**config.mk**
```make
export PLATFORM = ihp-sg13g2
export DESIGN_NAME = ifetch_unit
export DESIGN_NICKNAME = d
export VERILOG_FILES = /design/src/rtl/ifetch_unit.sv
export SDC_FILE = /design/constraint.sdc
export NUM_CORES = 1
export LEC_CHECK = 0
export BUFFER_PORTS_ARGS = -buffer_cell sg13g2_buf_2
export CAP_MARGIN = 20
export CORE_MARGIN = 20
export CORE_UTILIZATION = 39
export CTS_CLUSTER_SIZE = 6
export DETAILED_ROUTE_END_ITERATION = 12
export HOLD_SLACK_MARGIN = 0.08
export PLACE_DENSITY = 0.72
export SYNTH_ARGS = -nofsm -noshare
export SYNTH_HDL_FRONTEND = slang
export SYNTH_SLANG_ARGS = --single-unit
```
**constraint.sdc**
```tcl
create_clock -name clk_i -period 1.7 [get_ports clk_i]
set_clock_uncertainty 0.15 [all_clocks]
set_input_delay 0.34 -clock clk_i [delete_from_list [all_inputs] [get_ports clk_i]]
set_output_delay 0.34 -clock clk_i [all_outputs]
set_load 0.05 [all_outputs]
```
**src/rtl/ifetch_unit.sv**
```systemverilog
// ---------------------------------------------------------------------------
// ifetch_unit
// Instruction fetch front end. It issues one instruction-memory request at a
// time, collects the returned words into a small circular fetch queue and
// presents the queue head to the decode stage. A flush (taken branch/jump)
// empties the queue and turns any in-flight request into a drained, discarded
// response.
//
// Ports
//   clk_i        in   1   clock, rising edge
//   rst_i        in   1   asynchronous reset, active-low
//   start_i      in   1   fetch enable (0 = no new request issued)
//   pc_i         in  32   current PC from the PC register
//   pc_stall_o   out  1   1 = PC register holds, 0 = PC loads next PC
//   flush_i      in   1   taken branch/jump, discard fetched/in-flight work
//   imem_req_o   out  1   instruction-memory request
//   imem_addr_o  out 32   request address, stable while imem_req_o = 1
//   imem_ack_i   in   1   memory returns data this cycle
//   imem_data_i  in  32   returned instruction word
//   dec_valid_o  out  1   queue head valid
//   dec_ready_i  in   1   decode accepts the head this cycle
//   dec_instr_o  out 32   head instruction
//   dec_pc_o     out 32   head instruction address
//   dec_pc4_o    out 32   head instruction address + 4
//
// DEPTH must be a power of two in 2..8 so the pointers wrap naturally.
// ---------------------------------------------------------------------------
module ifetch_unit #(
    parameter int DEPTH = 2
) (
    input  logic        clk_i,
    input  logic        rst_i,
    input  logic        start_i,
    input  logic [31:0] pc_i,
    output logic        pc_stall_o,
    input  logic        flush_i,
    output logic        imem_req_o,
    output logic [31:0] imem_addr_o,
    input  logic        imem_ack_i,
    input  logic [31:0] imem_data_i,
    output logic        dec_valid_o,
    input  logic        dec_ready_i,
    output logic [31:0] dec_instr_o,
    output logic [31:0] dec_pc_o,
    output logic [31:0] dec_pc4_o
);

    localparam int PW = $clog2(DEPTH);
    localparam int CW = $clog2(DEPTH + 1);

    typedef enum logic [1:0] {
        S_IDLE  = 2'd0,
        S_REQ   = 2'd1,
        S_DRAIN = 2'd2
    } state_t;

    state_t          r_state;
    logic            r_req;
    logic [31:0]     r_addr;

    logic [PW-1:0]   r_wr_ptr;
    logic [PW-1:0]   r_rd_ptr;
    logic [CW-1:0]   r_count;
    logic [31:0]     r_q_instr [DEPTH];
    logic [31:0]     r_q_pc    [DEPTH];

    logic            w_push;
    logic            w_pop;
    logic            w_room;
    logic            w_issue;
    logic [31:0]     w_head_pc;

    // A response only becomes a queue entry if it answers a live request and
    // no branch redirect arrives in the same cycle.
    assign w_push  = (r_state == S_REQ) && imem_ack_i && !flush_i;
    assign w_pop   = dec_valid_o && dec_ready_i;
    // Issue is gated on the current count only; with a single outstanding
    // request this guarantees the eventual push always finds a free slot.
    assign w_room  = (r_count < CW'(DEPTH));
    assign w_issue = (r_state == S_IDLE) && start_i && !flush_i && w_room;

    // ------------------------------------------------------------------
    // Request FSM
    // ------------------------------------------------------------------
    always_ff @(posedge clk_i or negedge rst_i) begin
        if (!rst_i) begin
            r_state <= S_IDLE;
            r_req   <= 1'b0;
            r_addr  <= 32'd0;
        end else begin
            case (r_state)
                S_IDLE: begin
                    if (w_issue) begin
                        r_state <= S_REQ;
                        r_req   <= 1'b1;
                        r_addr  <= pc_i;
                    end
                end
                S_REQ: begin
                    if (imem_ack_i) begin
                        r_state <= S_IDLE;
                        r_req   <= 1'b0;
                    end else if (flush_i) begin
                        // The memory still owes us a response; wait for it
                        // and throw it away rather than issuing on top of it.
                        r_state <= S_DRAIN;
                    end
                end
                S_DRAIN: begin
                    if (imem_ack_i) begin
                        r_state <= S_IDLE;
                        r_req   <= 1'b0;
                    end
                end
                default: begin
                    r_state <= S_IDLE;
                    r_req   <= 1'b0;
                end
            endcase
        end
    end

    // ------------------------------------------------------------------
    // Queue pointers and occupancy
    // ------------------------------------------------------------------
    always_ff @(posedge clk_i or negedge rst_i) begin
        if (!rst_i) begin
            r_wr_ptr <= '0;
            r_rd_ptr <= '0;
            r_count  <= '0;
        end else if (flush_i) begin
            // A same-cycle pop has already been seen by decode; clearing
            // wins regardless.
            r_wr_ptr <= '0;
            r_rd_ptr <= '0;
            r_count  <= '0;
        end else begin
            if (w_push) begin
                r_wr_ptr <= r_wr_ptr + PW'(1);
            end
            if (w_pop) begin
                r_rd_ptr <= r_rd_ptr + PW'(1);
            end
            case ({w_push, w_pop})
                2'b10:   r_count <= r_count + CW'(1);
                2'b01:   r_count <= r_count - CW'(1);
                default: r_count <= r_count;
            endcase
        end
    end

    // Queue storage carries no reset; only the occupancy decides validity.
    always_ff @(posedge clk_i) begin
        if (w_push) begin
            r_q_instr[r_wr_ptr] <= imem_data_i;
            r_q_pc[r_wr_ptr]    <= r_addr;
        end
    end

    // ------------------------------------------------------------------
    // Outputs
    // ------------------------------------------------------------------
    assign imem_req_o  = r_req;
    assign imem_addr_o = r_addr;

    // The PC advances once per accepted instruction and loads the branch
    // target on a flush. Reset holds it.
    assign pc_stall_o  = !(rst_i && (w_push || flush_i));

    assign w_head_pc   = r_q_pc[r_rd_ptr];
    assign dec_valid_o = (r_count != '0);
    assign dec_instr_o = r_q_instr[r_rd_ptr];
    assign dec_pc_o    = w_head_pc;
    assign dec_pc4_o   = w_head_pc + 32'd4;

endmodule

```
**ihp-sg13g2_excerpts/config.mk**
```make
# From ihp-sg13g2/config.mk (excerpt)
# The design's config.mk overrides what is set with ?=.
export DONT_USE_CELLS += \
sg13g2_lgcp_1 \
sg13g2_sighold \
sg13g2_slgcp_1 \
sg13g2_dfrbp_2
export MIN_ROUTING_LAYER    ?= Metal2
export MAX_ROUTING_LAYER    ?= Metal5
```
**ihp-sg13g2_excerpts/tech.lef**
```lef
# From ihp-sg13g2/lef/sg13g2_tech.lef (excerpt)
LAYER Metal1
  TYPE ROUTING ;
  DIRECTION HORIZONTAL ;
  PITCH 0.42 ;
  WIDTH 0.16 ;
END Metal1
LAYER Metal2
  TYPE ROUTING ;
  DIRECTION VERTICAL ;
  PITCH 0.48 ;
  WIDTH 0.20 ;
END Metal2
LAYER Metal3
  TYPE ROUTING ;
  DIRECTION HORIZONTAL ;
  PITCH 0.42 ;
  WIDTH 0.20 ;
END Metal3
LAYER Metal4
  TYPE ROUTING ;
  DIRECTION VERTICAL ;
  PITCH 0.48 ;
  WIDTH 0.20 ;
END Metal4
LAYER Metal5
  TYPE ROUTING ;
  DIRECTION HORIZONTAL ;
  PITCH 0.42 ;
  WIDTH 0.20 ;
END Metal5
# From ihp-sg13g2/lef/sg13g2_stdcell.lef (excerpt)
SITE CoreSite
  CLASS CORE ;
  SIZE 0.48 BY 3.78 ;
END CoreSite
```
**ihp-sg13g2_excerpts/setRC.tcl**
```tcl
# From ihp-sg13g2/setRC.tcl (excerpt)
# kohm/um and pF/um, for estimates until the routed wires are extracted.
set_layer_rc -layer Metal2 -resistance 2.53519E-03 -capacitance 1.69121E-04
set_layer_rc -layer Metal3 -resistance 1.54329E-03 -capacitance 1.82832E-04
set_layer_rc -layer Metal4 -resistance 6.31424E-04 -capacitance 1.66454E-04
set_layer_rc -layer Metal5 -resistance 6.84051E-04 -capacitance 8.57431E-05
set_wire_rc -signal -resistance 2.07259E-03 -capacitance 1.73072E-04
set_wire_rc -clock -resistance 2.48603E-03 -capacitance 1.44812E-04
```
**ihp-sg13g2_excerpts/cells.lib**
```liberty
/* An excerpt, not the whole library; the values are those that the flow read. It holds, for a
   selection of cell families, the type with the most instances after synthesis of the first run. It
   also covers part of the worst setup path after layout of the first run. Delay tables are given
   for some arcs of that path, cut to the rows and columns near its slews and loads. Of an arc's
   conditions, only those that set its delay on the path are kept. Everything else is left out. */
/* ihp-sg13g2/lib/sg13g2_stdcell_typ_1p20V_25C.lib */
library (sg13g2_stdcell_typ_1p20V_25C) {
  delay_model : table_lookup;
  capacitive_load_unit (1,pf);
  leakage_power_unit : "1pW";
  time_unit : "1ns";
  voltage_unit : "1V";
  nom_temperature : 25;
  nom_voltage : 1.2;
  operating_conditions (sg13g2_stdcell_typ_1p20V_25C) {
    process : 1;
    temperature : 25;
    voltage : 1.2;
  }
  lu_table_template (TIMING_DELAY_7x7ds1) {
    variable_1 : input_net_transition;
    variable_2 : total_output_net_capacitance;
  }
  cell (sg13g2_buf_1) {
    area : 7.2576;
    pin (X) {
      direction : "output";
      function : "A";
      max_capacitance : 0.3;
      timing () {
        related_pin : "A";
        timing_sense : positive_unate;
        timing_type : combinational;
        cell_rise (TIMING_DELAY_7x7ds1) {
          index_1 ("0.0186, 0.0966, 0.174");
          index_2 ("0.001, 0.0234, 0.039");
          values ( \
            "0.0497009, 0.115315, 0.158891", \
            "0.0829743, 0.149228, 0.192875", \
            "0.103788, 0.170779, 0.214343" \
          );
        }
      }
    }
    pin (A) {
      direction : "input";
      capacitance : 0.00226339;
      rise_capacitance : 0.00229273;
      fall_capacitance : 0.00223405;
    }
  }
  cell (sg13g2_buf_2) {
    area : 9.072;
    cell_leakage_power : 181.545;
    pin (X) {
      direction : "output";
      function : "A";
      max_capacitance : 0.6;
    }
    pin (A) {
      direction : "input";
      capacitance : 0.00261926;
      rise_capacitance : 0.002663;
      fall_capacitance : 0.00257552;
    }
  }
  cell (sg13g2_buf_4) {
    area : 14.5152;
    pin (X) {
      direction : "output";
      function : "A";
      max_capacitance : 1.2;
      timing () {
        related_pin : "A";
        timing_sense : positive_unate;
        timing_type : combinational;
        cell_fall (TIMING_DELAY_7x7ds1) {
          index_1 ("0.0186, 0.0966");
          index_2 ("0.001, 0.0936, 0.156");
          values ( \
            "0.0624446, 0.126646, 0.162059", \
            "0.0998451, 0.165055, 0.200625" \
          );
        }
      }
    }
    pin (A) {
      direction : "input";
      capacitance : 0.00370215;
      rise_capacitance : 0.0038592;
      fall_capacitance : 0.00354511;
    }
  }
  cell (sg13g2_dfrbpq_1) {
    area : 48.9888;
    cell_leakage_power : 510.516;
    pin (Q) {
      direction : "output";
      function : "IQ";
      max_capacitance : 0.3;
    }
    pin (CLK) {
      direction : "input";
      capacitance : 0.00276968;
      rise_capacitance : 0.00296935;
      fall_capacitance : 0.00253673;
    }
    pin (D) {
      direction : "input";
      capacitance : 0.00141962;
      rise_capacitance : 0.00140953;
      fall_capacitance : 0.00142972;
    }
    pin (RESET_B) {
      direction : "input";
      capacitance : 0.00508666;
      rise_capacitance : 0.00509659;
      fall_capacitance : 0.00507838;
    }
    ff (IQ,IQN) {
      clear : "RESET_B'";
      clocked_on : "CLK";
      next_state : "D";
    }
  }
  cell (sg13g2_dfrbpq_2) {
    area : 50.8032;
    pin (Q) {
      direction : "output";
      function : "IQ";
      max_capacitance : 0.6;
      timing () {
        related_pin : "CLK";
        timing_sense : non_unate;
        timing_type : rising_edge;
        cell_fall (TIMING_DELAY_7x7ds1) {
          index_1 ("0.0186, 0.0966, 0.174");
          index_2 ("0.0468, 0.078");
          values ( \
            "0.229169, 0.264228", \
            "0.266674, 0.301771", \
            "0.291984, 0.327085" \
          );
        }
      }
    }
    pin (CLK) {
      direction : "input";
      capacitance : 0.00277906;
      rise_capacitance : 0.00297907;
      fall_capacitance : 0.00254571;
    }
    pin (D) {
      direction : "input";
      capacitance : 0.00142328;
      rise_capacitance : 0.00141333;
      fall_capacitance : 0.00143324;
    }
    pin (RESET_B) {
      direction : "input";
      capacitance : 0.00513072;
      rise_capacitance : 0.00514108;
      fall_capacitance : 0.00512209;
    }
    ff (IQ,IQN) {
      clear : "RESET_B'";
      clocked_on : "CLK";
      next_state : "D";
    }
  }
  cell (sg13g2_mux2_1) {
    area : 18.144;
    cell_leakage_power : 246.339;
    pin (X) {
      direction : "output";
      function : "(!S*A0)+(S*A1)";
      max_capacitance : 0.3;
    }
    pin (A0) {
      direction : "input";
      capacitance : 0.00278055;
      rise_capacitance : 0.00282301;
      fall_capacitance : 0.00273808;
    }
    pin (A1) {
      direction : "input";
      capacitance : 0.00288461;
      rise_capacitance : 0.0029269;
      fall_capacitance : 0.00284232;
    }
    pin (S) {
      direction : "input";
      capacitance : 0.00505031;
      rise_capacitance : 0.00509659;
      fall_capacitance : 0.00500403;
    }
  }
  cell (sg13g2_nand2_1) {
    area : 7.2576;
    cell_leakage_power : 81.2456;
    pin (Y) {
      direction : "output";
      function : "!(A*B)";
      max_capacitance : 0.3;
    }
    pin (A) {
      direction : "input";
      capacitance : 0.00288593;
      rise_capacitance : 0.00292764;
      fall_capacitance : 0.00284422;
    }
    pin (B) {
      direction : "input";
      capacitance : 0.00297812;
      rise_capacitance : 0.00309603;
      fall_capacitance : 0.0028602;
    }
  }
  cell (sg13g2_nand3_1) {
    area : 9.072;
    pin (Y) {
      direction : "output";
      function : "!(A*B*C)";
      max_capacitance : 0.3;
      timing () {
        related_pin : "B";
        timing_sense : negative_unate;
        timing_type : combinational;
        cell_fall (TIMING_DELAY_7x7ds1) {
          index_1 ("0.0186, 0.0966");
          index_2 ("0.001, 0.0234, 0.039");
          values ( \
            "0.0533148, 0.188643, 0.281644", \
            "0.0793009, 0.223065, 0.316535" \
          );
        }
      }
    }
    pin (A) {
      direction : "input";
      capacitance : 0.00287977;
      rise_capacitance : 0.00291574;
      fall_capacitance : 0.0028438;
    }
    pin (B) {
      direction : "input";
      capacitance : 0.00300949;
      rise_capacitance : 0.00311491;
      fall_capacitance : 0.00290407;
    }
    pin (C) {
      direction : "input";
      capacitance : 0.00297917;
      rise_capacitance : 0.00310025;
      fall_capacitance : 0.00285809;
    }
  }
  cell (sg13g2_nor4_2) {
    area : 21.7728;
    pin (Y) {
      direction : "output";
      function : "!(A+B+C+D)";
      max_capacitance : 0.6;
      timing () {
        related_pin : "A";
        timing_sense : negative_unate;
        timing_type : combinational;
        cell_rise (TIMING_DELAY_7x7ds1) {
          index_1 ("0.0186, 0.0966, 0.174");
          index_2 ("0.001, 0.0468, 0.078");
          values ( \
            "0.111204, 0.386114, 0.570494", \
            "0.13666, 0.41212, 0.597162", \
            "0.153314, 0.431654, 0.616906" \
          );
        }
      }
    }
    pin (A) {
      direction : "input";
      capacitance : 0.00575888;
      rise_capacitance : 0.00569235;
      fall_capacitance : 0.0058254;
    }
    pin (B) {
      direction : "input";
      capacitance : 0.00571716;
      rise_capacitance : 0.00569981;
      fall_capacitance : 0.0057345;
    }
    pin (C) {
      direction : "input";
      capacitance : 0.00567206;
      rise_capacitance : 0.00570015;
      fall_capacitance : 0.00564397;
    }
    pin (D) {
      direction : "input";
      capacitance : 0.00553397;
      rise_capacitance : 0.00571868;
      fall_capacitance : 0.00534926;
    }
  }
  cell (sg13g2_o21ai_1) {
    area : 9.072;
    pin (Y) {
      direction : "output";
      function : "!((A1+A2)*B1)";
      max_capacitance : 0.3;
      timing () {
        related_pin : "A1";
        timing_sense : negative_unate;
        timing_type : combinational;
        cell_rise (TIMING_DELAY_7x7ds1) {
          index_1 ("0.0186, 0.0966, 0.174");
          index_2 ("0.001, 0.0234");
          values ( \
            "0.0668415, 0.223627", \
            "0.0953483, 0.256032", \
            "0.113884, 0.283765" \
          );
        }
      }
    }
    pin (A1) {
      direction : "input";
      capacitance : 0.00337155;
      rise_capacitance : 0.00346418;
      fall_capacitance : 0.00327892;
    }
    pin (A2) {
      direction : "input";
      capacitance : 0.0033406;
      rise_capacitance : 0.00352754;
      fall_capacitance : 0.00315366;
    }
    pin (B1) {
      direction : "input";
      capacitance : 0.00320963;
      rise_capacitance : 0.00329962;
      fall_capacitance : 0.00311964;
    }
  }
  cell (sg13g2_xor2_1) {
    area : 14.5152;
    pin (X) {
      direction : "output";
      function : "(A^B)";
      max_capacitance : 0.3;
      timing () {
        related_pin : "B";
        timing_sense : positive_unate;
        timing_type : combinational;
        when : "!A";
        cell_rise (TIMING_DELAY_7x7ds1) {
          index_1 ("0.0966, 0.174, 0.3294");
          index_2 ("0.001, 0.0234");
          values ( \
            "0.106176, 0.236836", \
            "0.127468, 0.258204", \
            "0.158904, 0.289961" \
          );
        }
      }
    }
    pin (A) {
      direction : "input";
      capacitance : 0.00574527;
      rise_capacitance : 0.00581365;
      fall_capacitance : 0.00567688;
    }
    pin (B) {
      direction : "input";
      capacitance : 0.00513561;
      rise_capacitance : 0.00521677;
      fall_capacitance : 0.00505445;
    }
  }
}
```
# The excerpt's cells in the synthesized netlist of the first run
# synth_cell_usage
lib_cell,count,total_area_um2
mux2_1,217,3937.2
dfrbpq_1,167,8181.1
buf_2,24,217.7
nand2_1,21,152.4
o21ai_1,14,127.0
buf_1,13,94.3
xor2_1,12,174.2
nand3_1,12,108.9
nor4_2,3,65.3
buf_4,2,29.0
types not in the excerpt (20),105,1135.8
total,590,14223.1

# Slew, load and delay along the final worst setup path of the first run
# Extracted parasitics: loads include the wires, and delays are computed at the effective capacitance, not at the whole load.
# layout_path_start
kind,reg-to-output
launch_clk_at_ns,0.3650
# layout_arcs
lib_cell,pins,edges,input_wire_delay_ns,in_slew_ns,fanout,load_cap_pF,arc_delay_ns,t_out_ns
dfrbpq_2,CLK to Q,rise to fall,0.0000,0.0260,6,0.0470,0.2321,0.5971
buf_8,A to X,fall to fall,0.0015,0.0814,8,0.0618,0.1137,0.7123
nand2b_1,A_N to Y,fall to fall,0.0005,0.0392,2,0.0094,0.1072,0.8200
o21ai_1,A1 to Y,fall to rise,0.0001,0.0686,3,0.0129,0.1696,0.9896
buf_1,A to X,rise to rise,0.0002,0.1604,1,0.0051,0.1123,1.1022
nand3_1,B to Y,rise to fall,0.0000,0.0353,1,0.0075,0.0988,1.2010
buf_4,A to X,fall to fall,0.0001,0.0961,6,0.0502,0.1336,1.3347
nor4_2,A to Y,fall to rise,0.0008,0.0534,1,0.0083,0.1664,1.5020
xor2_1,B to X,rise to rise,0.0001,0.1319,1,0.0147,0.1958,1.6978
buf_8,A to X,rise to rise,0.0003,0.1458,1,0.0559,0.1307,1.8288
# layout_path_end
t_arrival_ns,1.8306
required_ns,1.2100
path_slack_ns,-0.6206

==> summary.md, run 1 <==
| Metric | Value |
|---|---|
| DRT iter0 DRCs | 300 |
| Maximum vdd ir drop | 0.0134 V |
| Initial Util | 0.403 |
| Fin Hold WS | 0.102 ns |
| Number of global-route vias before repair | approximately 6600 |
| Die Span Y | around 230 um |
| Max cap viols | 0 |
| Fill cell count | 1602 |
| Comb power frac | 0.382 |
| Largest net degree at the start of global routing | 17 |
| WL/cell | 29.4 um |
| N_diodes | 0 |
| Max clock buf depth | 3 |
| RSZ-0062 raised after global routing | true |
| Clock-pin slew on the worst setup and hold paths | roughly 0.03 ns |
| Worst Tran Pin Value | 0.234 ns |
| Sequential element share of the synthesized area | 0.575 |
| Synthesis-to-layout area growth | 57.8% |
| Vias | 6101 |
| Clock Power Share | 0.222 |
| Gr ovfl total | 0 |
| Die width | 231 um |
| Pint | ~13 mW |
| Max-fanout violation count | 1 |
| Core Area | 35300 sq um |
| Fin crit period | 2.32 ns |
| GR Util All Layers | 0.0808 |
| Critical register-to-register path startpoint | r_state[0]$_DFFE_PN0P_ |
| Crit. Startpoint | r_rd_ptr$_DFFE_PN0P_ |
| Critical path required time | 1.21 ns |
| Final setup fails | 58 |
| Most used flip-flop cell after synthesis | dfrbpq_1 |
| H-Tree Depth | 5 |
| Root buf cell | buf_8 |
| Sequential Power Share | 0.395 |
| Synth cell types | 30 |
| Net Sw Frac | 0.297 |
| Sw Pwr | approximately 5.5 mW |
| Final ANT Viol Nets | 0 |
| Final setup margin | -0.621 ns |
| Crit-path max FO | 8 |
| Critical path class | reg -> out |
| PwrDens | ~820 nW/um^2 |
| Worst-Skew Late Latency | ~0.37 ns |
| First-pass GRT wire length | 48900 um |
| Tap cells | 0 |
| RePlAce Congestion | 0.542 |
| DR DRC count | 0 |
| Vias per std cell | about 5.2 |
| Row cnt | 49 |
| Data arrival time of the worst path | 1.83 ns |
| Area of the die | 53300 sq um |
| Fmax | 431 MHz |
| Fin crit share | 1.37 |
| Ports | 201 |
| Worst Hold Class | in -> reg |
| Initial antenna violation count | 0 |
| HP Start | dec_ready_i |
| Rel. slew slack | 0.907 |
| Synthesized area | 14200 sq um |
| Synth warn | 1 |
| Fraction of layout cells with a size suffix above 1 | 0.324 |
| Pre-antenna DRT Iters | 4 |
| Leakage | 1050 nW |
| Outcome | finished, violations left |
| Final hold vios | 0 |
| Synth Area per Inst | 24.1 sq um |
| Setup_tns | -13.13 ns |
| Hpwl dp | 24500 um |
| IO buf count | 200 |
| CTS Sinks | 167 |
| TritonCTS Buffers | 49 |
| Total Wirelength | 34300 um |
| CTS tree | done |
| Nets | between 1000 and 1500 |
| Max Slew Vio Count | 0 |
| #FFs+latches synth | 167 |
| Total power | 18.5 mW |
| Gate Count Post-Synth | between 500 and 600 |
| CP Capture Type | output port |
| Violated checks | max-fanout violations, negative setup slack |
| CP Launch Type | flip-flop |
[power groups by stage]
stage | clock network, mW | registers, mW | logic, mW
2_1_floorplan | 0 | 7.50 | 3.40
3_3_place_gp | 0 | 7.32 | 5.32
3_5_place_dp | 0 | 7.34 | 5.35
4_1_cts | 4.16 | 7.30 | 6.15
5_1_grt | 4.34 | 7.42 | 7.40
6_report | 4.11 | 7.31 | 7.07
[registers in the layout (all words and copies together), names as in the netlist]
register / count
imem_addr_o: 32
imem_req_o: 1
r_count: 2
r_q_instr: 64
r_q_pc: 64
r_rd_ptr: 1
r_state: 2
r_wr_ptr: 1
[path summary, 6_finish.rpt]
path                                                     to  slack (ns)  depth (start not counted)
max in group asynchronous       imem_addr_o[26]$_DFFE_PN0P_        0.79                          3
worst min register to register       imem_req_o$_DFFE_PN0P_        0.16                          2
worst min-delay path                 r_count[1]$_DFFE_PN0P_        0.10                          4
worst max-delay path                          dec_pc4_o[31]       -0.62                          9
min in group asynchronous        imem_addr_o[3]$_DFFE_PN0P_        0.11                          1
worst max register to register   r_q_instr[1][13]$_DFFE_PP_        0.18                          6
[cell type report]
class,count,area [sq um],area share
clock buffers,49,1500,0.0670
clock inverters,7,38.1,0.00170
inverters,12,72.6,0.00323
multi-input cells,369,5710,0.254
flip-flops and latches,167,8180,0.365
tie cells,128,929,0.0414
repair buffers,433,6010,0.268
[critical path, stage by stage, from the launching register on]
cell      delay [ns]
dfrbpq_2        0.23
buf_8           0.11
nand2b_1        0.11
o21ai_1         0.17
buf_1           0.11
nand3_1         0.10
buf_4           0.13
nor4_2          0.17
xor2_1          0.20
buf_8           0.13
[through the flow]
stage | setup slack, ns | utilization | area, sq um | instances
final | -0.621 | 0.636 | 22400 | 1165
after global routing | -0.706 | 0.636 | 22400 | 1165
after CTS | -0.533 | 0.599 | 21100 | 1148
after detailed placement | -0.224 | 0.503 | 17800 | 1012
after global placement | -0.157 | 0.503 | 17800 | 1012
after floorplan | -0.237 | - | 15300 | 717
[cells in the mapped netlist (all sizes together) (7+ instances only)]
| cell | number | share of area |
|---|---|---|
| a21oi | 15 | 0.0096 |
| and2 | 7 | 0.0045 |
| buf | 41 | 0.030 |
| dfrbpq | 167 | 0.58 |
| inv | 12 | 0.0046 |
| mux2 | 218 | 0.28 |
| nand2 | 21 | 0.011 |
| nand3 | 12 | 0.0077 |
| nand4 | 14 | 0.011 |
| nor2 | 8 | 0.0041 |
| o21ai | 14 | 0.0089 |
| xnor2 | 12 | 0.012 |
| xor2 | 12 | 0.012 |
[per-layer routing]
| metal | global-route usage | routed length, um | up-vias |
|---|---|---|---|
| Metal1 | - | - | 3253 |
| Metal2 | 0.207 | 19700 | 2777 |
| Metal3 | 0.124 | 14000 | 71 |
| Metal4 | 0.00114 | 601 | 0 |
| Metal5 | 0 | 0 | - |
[repair_timing]
| action | CTS | global route |
|---|---|---|
| setup buffers | 14 | 24 |
| resized for setup | 110 | 168 |
| endpoints found under the setup margin | 85 | 92 |
| cloned | 0 | 0 |
| pin swaps | 16 | 32 |
| hold buffers | 67 | 0 |
| endpoints found under the hold margin | 99 | 0 |
[layout by cell type (no fill, tap or decap), types with 3 or more instances in the layout]
| master | n |
|---|---|
| mux2_1 | 196 |
| a21oi_1 | 5 |
| nor3_2 | 3 |
| buf_2 | 131 |
| nor2_2 | 3 |
| o21ai_1 | 14 |
| and3_1 | 3 |
| dlygate4sd3_1 | 67 |
| buf_1 | 101 |
| nand3_1 | 12 |
| nand2b_1 | 4 |
| mux2_2 | 22 |
| buf_4 | 47 |
| nor3_1 | 3 |
| nor4_2 | 4 |
| nand3b_1 | 4 |
| nor2_1 | 5 |
| xnor2_1 | 12 |
| a21oi_2 | 10 |
| and2_1 | 5 |
| nand4_1 | 14 |
| dfrbpq_1 | 165 |
| nand2_1 | 15 |
| buf_16 | 28 |
| xor2_1 | 12 |
| inv_2 | 4 |
| nand2_2 | 6 |
| tiehi | 128 |
| buf_8 | 108 |
| inv_1 | 15 |
[cell families (layout without fill, tap and decap cells)]
family | Yosys count | after routing | share of synthesized area
buffers and inverters | 53 | 501 | 0.0350
multiplexers | 218 | 218 | 0.278
other | 1 | 128 | 0.000510
flip-flops | 167 | 167 | 0.575
XOR/XNOR | 24 | 24 | 0.0245
AND/OR/NAND/NOR | 95 | 95 | 0.0654
AO/OA/AOI/OAI | 32 | 32 | 0.0212
Power figures use the tool's default switching activity.
==> run 2: changes to the inputs <==
--- a/config.mk
+++ b/config.mk
@@ -8,11 +8,11 @@
 export BUFFER_PORTS_ARGS = -buffer_cell sg13g2_buf_2
 export CAP_MARGIN = 20
 export CORE_MARGIN = 20
-export CORE_UTILIZATION = 39
+export CORE_UTILIZATION = 49
 export CTS_CLUSTER_SIZE = 6
 export DETAILED_ROUTE_END_ITERATION = 12
 export HOLD_SLACK_MARGIN = 0.08
-export PLACE_DENSITY = 0.72
+export PLACE_DENSITY = 0.86
 export SYNTH_ARGS = -nofsm -noshare
 export SYNTH_HDL_FRONTEND = slang
 export SYNTH_SLANG_ARGS = --single-unit
==> run 2 against run 1 <==
Against the previous run: largest cell class unchanged; the flow still finishes with violations (max-fanout violations, negative setup slack); sequential power grew 1%; combinational power up 2%; via count rose by 7.0%; setup slack improved by 0.040 ns; largest power group unchanged.
==> summary.md, run 2 (same netlist as run 1, synthesis figures left out) <==
| Metric | Value |
|---|---|
| Number of global-route vias before repair | 6494 |
| First-pass GRT wire length | 51400 um |
| DR DRC count | 0 |
| Most frequent cells in the layout | mux2_1, dfrbpq_1, buf_2 |
| Max cap viols | 0 |
| Vias per std cell | 5.68 |
| Dpl cell area | 17600 sq um |
| Worst Hold Class | in -> reg |
| Hpwl dp | 23500 um |
| Die width | roughly 210 um |
| GR Util All Layers | 0.104 |
| Clock-pin slew on the worst setup and hold paths | 0.03 ns |
| Total Wirelength | about 37000 um |
| GR Util Metal2 | 0.289 |
| Max-fanout violation count | 1 |
| Data arrival time of the worst path | 1.79 ns |
| Initial Util | 0.503 |
| Critical path class | reg -> out |
| Rel. slew slack | 0.887 |
| H-Tree Depth | 5 |
| Core Area | 28300 sq um |
| CTS tree | done |
| N_diodes | 0 |
| Fin crit period | 2.28 ns |
| Critical path required time | 1.21 ns |
| Ports | roughly 200 |
| Max Slew Vio Count | 0 |
| Pre-antenna DRT Iters | 5 |
| WL/cell | approximately 33 um |
| Final hold vios | 0 |
| GR Util Metal3 | 0.138 |
| Max clock buf depth | 3 |
| Reg-to-reg slack, setup | 0.12 ns |
| Root buf cell | buf_8 |
| Final setup margin | -0.580 ns |
| Synthesis-to-layout area growth | 58.5% |
| Metal4 global-route usage | 0.00587 |
| Initial antenna violation count | 0 |
| Fin area | 22500 sq um |
| IO buf count | 200 |
| Row cnt | 44 |
| Worst-Skew Late Latency | 0.37 ns |
| CP Launch Type | flip-flop |
| Die Span Y | 210 um |
| Maximum vdd ir drop | about 0.0061 V |
| Leakage | roughly 640 nW |
| DRT iter0 DRCs | 345 |
| Worst Tran Pin Value | roughly 0.28 ns |
| Final setup fails | 66 |
| Outcome | finished, violations left |
| Post-Place Worst Slack | -0.163 ns |
| Final ANT Viol Nets | 0 |
| CP Capture Type | output port |
| RSZ-0062 raised after global routing | true |
| Fin crit share | 1.34 |
| Largest net degree at the start of global routing | 17 |
| GRT Max-Usage Layer | Metal2 |
| Vias | ~6500 |
| Gr ovfl total | 0 |
| Nets | roughly 1200 |
| CTS Sinks | between 150 and 200 |
| TritonCTS Buffers | 49 |
| Fraction of layout cells with a size suffix above 1 | 0.334 |
| Fmax | 439 MHz |
| Crit-path max FO | 6 |
| Tap cells | 0 |
| Violated checks | max-fanout violations, negative setup slack |
| RePlAce Congestion | 0.545 |
| Most common cell after layout, fill and taps aside | mux2_1 |
| Area of the die | 44300 sq um |
| PwrDens | roughly 830 nW/um^2 |
## run 2: changes by cell type in the layout (fill, tap and decap cells not counted), moves of 3 or more
| cell | before | now |
|---|---|---|
| buf_8 | 108 | 122 |
| nand2_2 | 6 | 9 |
| buf_4 | 47 | 28 |
| buf_16 | 28 | 31 |
| buf_1 | 101 | 79 |
| nand2_1 | 15 | 12 |
| buf_2 | 131 | 139 |
## run 2: cell type report
| cell class | count | area [sq um] |
|---|---|---|
| clock inverter | 7 | 38.1 |
| clock buffer | 49 | 1500 |
| timing repair buffer | 416 | 6100 |
| inverter | 12 | 85.3 |
| multi-input combinational | 369 | 5700 |
| tie | 128 | 929 |
| fill | 883 | 5720 |
| sequential | 167 | 8180 |
## run 2: path summary, 6_finish.rpt
| path | end | depth (start not counted) | start |
|---|---|---|---|
| min reg2reg | r_q_instr[1][7]$_DFFE_PP_ | 1 | r_q_instr[1][7]$_DFFE_PP_ |
| min in group asynchronous | imem_addr_o[9]$_DFFE_PN0P_ | 2 | rst_i |
| max | dec_pc4_o[27] | 8 | r_rd_ptr$_DFFE_PN0P_ |
| max in group asynchronous | imem_addr_o[21]$_DFFE_PN0P_ | 3 | rst_i |
| max reg2reg | r_q_pc[1][8]$_DFFE_PP_ | 6 | r_state[0]$_DFFE_PN0P_ |
| min | r_count[1]$_DFFE_PN0P_ | 4 | dec_ready_i |
## run 2: worst max-delay path, stage by stage, from the launching register on
cell and delay (ns):
dfrbpq_2 0.21, buf_8 0.11, nand2b_1 0.12, o21ai_1 0.17
buf_1 0.13, nand2_2 0.11, nor4_2 0.23, xor2_1 0.20
buf_8 0.13
## run 2: power by group
group,switching [mW],internal (mW)
clock,1.30,2.80
combinational,3.81,3.40
sequential,0.565,6.83
## run 2: stage by stage
stage | setup TNS [ns] | hold WS [ns] | instances | util | power, mW
after floorplan | -3.44 | 0.121 | 717 | - | 10.9
after global placement | -1.39 | 0.136 | 986 | 0.621 | 12.5
after detailed placement | -2.46 | 0.156 | 986 | 0.621 | 12.6
after CTS | -19.66 | 0.0922 | 1126 | 0.757 | 17.8
after global routing | -24.53 | 0.0908 | 1148 | 0.798 | 19.3
final | -18.10 | 0.113 | 1148 | 0.798 | 18.7
## run 2: timing repair
item	in CTS	in global routing
endpoints found under the setup margin	85	92
pin swaps	21	21
setup buffers	18	30
hold endpoints to repair	100	0
hold buffers	66	0
resized for setup	173	120
## run 2: layer usage
metal | vias to the layer above | wire length (um)
Metal3 | 193 | 13200
Metal5 | - | 0
Metal2 | 3111 | 22600
Metal1 | 3222 | -
Metal4 | 0 | 1720
==> run 3: changes to the inputs <==
--- a/config.mk
+++ b/config.mk
@@ -6,13 +6,15 @@
 export NUM_CORES = 1
 export LEC_CHECK = 0
 export BUFFER_PORTS_ARGS = -buffer_cell sg13g2_buf_2
-export CAP_MARGIN = 20
+export CAP_MARGIN = 10
 export CORE_MARGIN = 20
 export CORE_UTILIZATION = 49
 export CTS_CLUSTER_SIZE = 6
 export DETAILED_ROUTE_END_ITERATION = 12
 export HOLD_SLACK_MARGIN = 0.08
 export PLACE_DENSITY = 0.86
+export SETUP_SLACK_MARGIN = 0.15
+export SLEW_MARGIN = 20
 export SYNTH_ARGS = -nofsm -noshare
 export SYNTH_HDL_FRONTEND = slang
 export SYNTH_SLANG_ARGS = --single-unit
==> run 3 against run 2 <==
Against the previous run: the run still ends with max-fanout violations, negative setup slack unresolved; design area increased by 3.0%; count of clock-buffer cells in the layout is the same; maximum frequency fell by 4.7%; first-iteration DRC count grew 14%; sequential share of layout area shrank 1.0 points; clock power grew 1%; non-clock buffer count rose by 36; critical path depth increased by 1; sequential power barely moved; final cell count rose by 3.1%; critical endpoint is now dec_pc4_o[30]; largest cell class unchanged.
==> summary.md, run 3 (same netlist as run 1, synthesis figures left out) <==
| Metric | Value |
|---|---|
| Outcome | finished, violations left |
| Violated checks | max-fanout violations, negative setup slack |
| Post-Place Worst Slack | -0.224 ns |
| Worst Hold Class | in -> async |
| Worst Tran Pin Value | 0.307 ns |
| Leakage | 616 nW |
| Clock-pin slew on the worst setup and hold paths | 0.03 ns |
| Data arrival time of the worst path | 1.90 ns |
| CP Capture Type | output port |
| Max-fanout violation count | 1 |
| PwrDens | 826 nW/um^2 |
| Fin crit period | between 2 and 2.5 ns |
| Critical path class | reg -> out |
| Largest net degree at the start of global routing | 17 |
| RePlAce Congestion | 0.549 |
| Initial Util | 0.503 |
| Pre-antenna DRT Iters | 5 |
| Root buf cell | buf_8 |
| RSZ-0062 raised after global routing | true |
| Maximum vdd ir drop | slightly above 0.008 V |
| Max Slew Vio Count | 0 |
| Area of the die | 44300 sq um |
| GR Util All Layers | 0.108 |
| Critical Path Max Stage Delay | 0.25 ns |
| Row cnt | 44 |
| Worst-Skew Late Latency | 0.37 ns |
| Final setup margin | -0.691 ns |
| CTS Sinks | about 170 |
| Final setup fails | between 70 and 80 |
| Fin util | 0.821 |
| Comb power frac | 0.398 |
| Total Wirelength | 39800 um |
| Crit. Startpoint | r_rd_ptr$_DFFE_PN0P_ |
| Gr ovfl total | 0 |
| IO buf count | 200 |
| Critical Path, Cell by Cell | buf_8 -> buf_16 -> nand3_1 -> o21ai_1 -> nand4_1 -> buf_2 -> nor4_2 -> xor2_1 -> buf_8 |
| Fmax | between 400 and 500 MHz |
| Clock Power Share | 0.217 |
| Critical path required time | between 1 and 1.5 ns |
| Critical register-to-register path startpoint | r_state[1]$_DFFE_PN0P_ |
| Most frequent cells in the layout | mux2_1, dfrbpq_1, buf_2 |
| CP most frequent cell | buf_8 |
| Sw Pwr | between 5 and 6 mW |
| N_diodes | 0 |
| Vias per std cell | between 5 and 6 |
| Total power | 19.2 mW |
| Fin Hold WS | about 0.12 ns |
| DRT iter0 DRCs | 394 |
| Rel. slew slack | 0.878 |
| CP max stage cell | dfrbpq_2 |
| Pint | 13.3 mW |
| Core Area | 28300 sq um |
| Worst Reg-to-Reg Cells | 6 |
| Hpwl dp | between 20000 and 25000 um |
| Tap cells | 0 |
| CTS tree | done |
| Synthesis-to-layout area growth | 63.2% |
| H-Tree Depth | 5 |
| Reg-to-reg slack, setup | between 0.2 and 0.3 ns |
| Vias | between 6000 and 7000 |
| TritonCTS Buffers | 49 |
| Final ANT Viol Nets | 0 |
| Die width | around 210 um |
| Crit-path max FO | 7 |
| WL/cell | 33.6 um |
| Fraction of layout cells with a size suffix above 1 | 0.372 |
| Max cap viols | 0 |
| Nets | 1249 |
| Most common cell after layout, fill and taps aside | mux2_1 |
| First-pass GRT wire length | between 50000 and 60000 um |
| Setup_tns | -19.32 ns |
| Sequential Power Share | 0.385 |
| Initial antenna violation count | 0 |
| Net Sw Frac | 0.305 |
| DR DRC count | 0 |
| Fin crit share | 1.41 |
| Final hold vios | 0 |
| Die Span Y | 210 um |
| Number of global-route vias before repair | 6888 |
| Ports | 201 |
| Max clock buf depth | 3 |
| CP Launch Type | flip-flop |
==> run 3: worst paths after layout <==
kind | end
setup / recovery | dec_pc4_o[30]
hold / removal | imem_addr_o[15]$_DFFE_PN0P_
setup reg to reg | imem_addr_o[10]$_DFFE_PN0P_
hold reg to reg | r_q_instr[1][29]$_DFFE_PP_
max in group asynchronous | r_wr_ptr$_DFFE_PN0P_
min in group clk_i | r_wr_ptr$_DFFE_PN0P_
==> run 3: what timing repair did <==
| item | 4_1_cts | 5_1_grt |
|---|---|---|
| setup buffers | 21 | 34 |
| pin swaps | 35 | 29 |
| gates cloned | 0 | 0 |
| hold buffers | 69 | 0 |
| hold endpoints to repair | 99 | 0 |
| endpoints found under the setup margin | 97 | 111 |
| gates resized for setup | 196 | 130 |
==> run 3: power by group through the flow <==
stage	registers (mW)	logic [mW]	clock network, mW
2_1_floorplan	7.50	3.50	0
3_3_place_gp	7.34	5.30	0
3_5_place_dp	7.37	5.35	0
4_1_cts	7.34	6.82	4.12
5_1_grt	7.48	7.92	4.35
6_report	7.39	7.63	4.16
==> run 3: per-layer routing <==
layer	GRT usage	part of all wire	wire [um]	up-vias
Metal2	0.299	0.59	23500	3283
Metal4	0.00875	0.054	2140	0
Metal1	-	-	-	3295
Metal3	0.145	0.36	14200	269
Metal5	0	0	0	-
==> run 3: metrics by stage <==
stage | cells | instance area [sq um]
floorplan | 717 | 15400
global placement | 1004 | 17800
detailed placement | 1004 | 17800
CTS | 1150 | 21900
global route | 1184 | 23200
finish | 1184 | 23200
==> run 3: final cells by class <==
cell class	instances	area, sq um
clock buffer	49	1500
multi-input combinational	369	5750
sequential	167	8190
fill	821	5050
timing repair buffer	452	6720
tie	128	929
inverter	12	78.0
clock inverter	7	38.1
==> run 3: critical path, delay by kind of cell, from the launching register on <==
| kind | cells | cell delay, ns |
|---|---|---|
| buffers and inverters | 4 | 0.48 |
| XOR/XNOR | 1 | 0.22 |
| AO/OA/AOI/OAI | 1 | 0.12 |
| flip-flops | 1 | 0.25 |
| AND/OR/NAND/NOR | 3 | 0.46 |
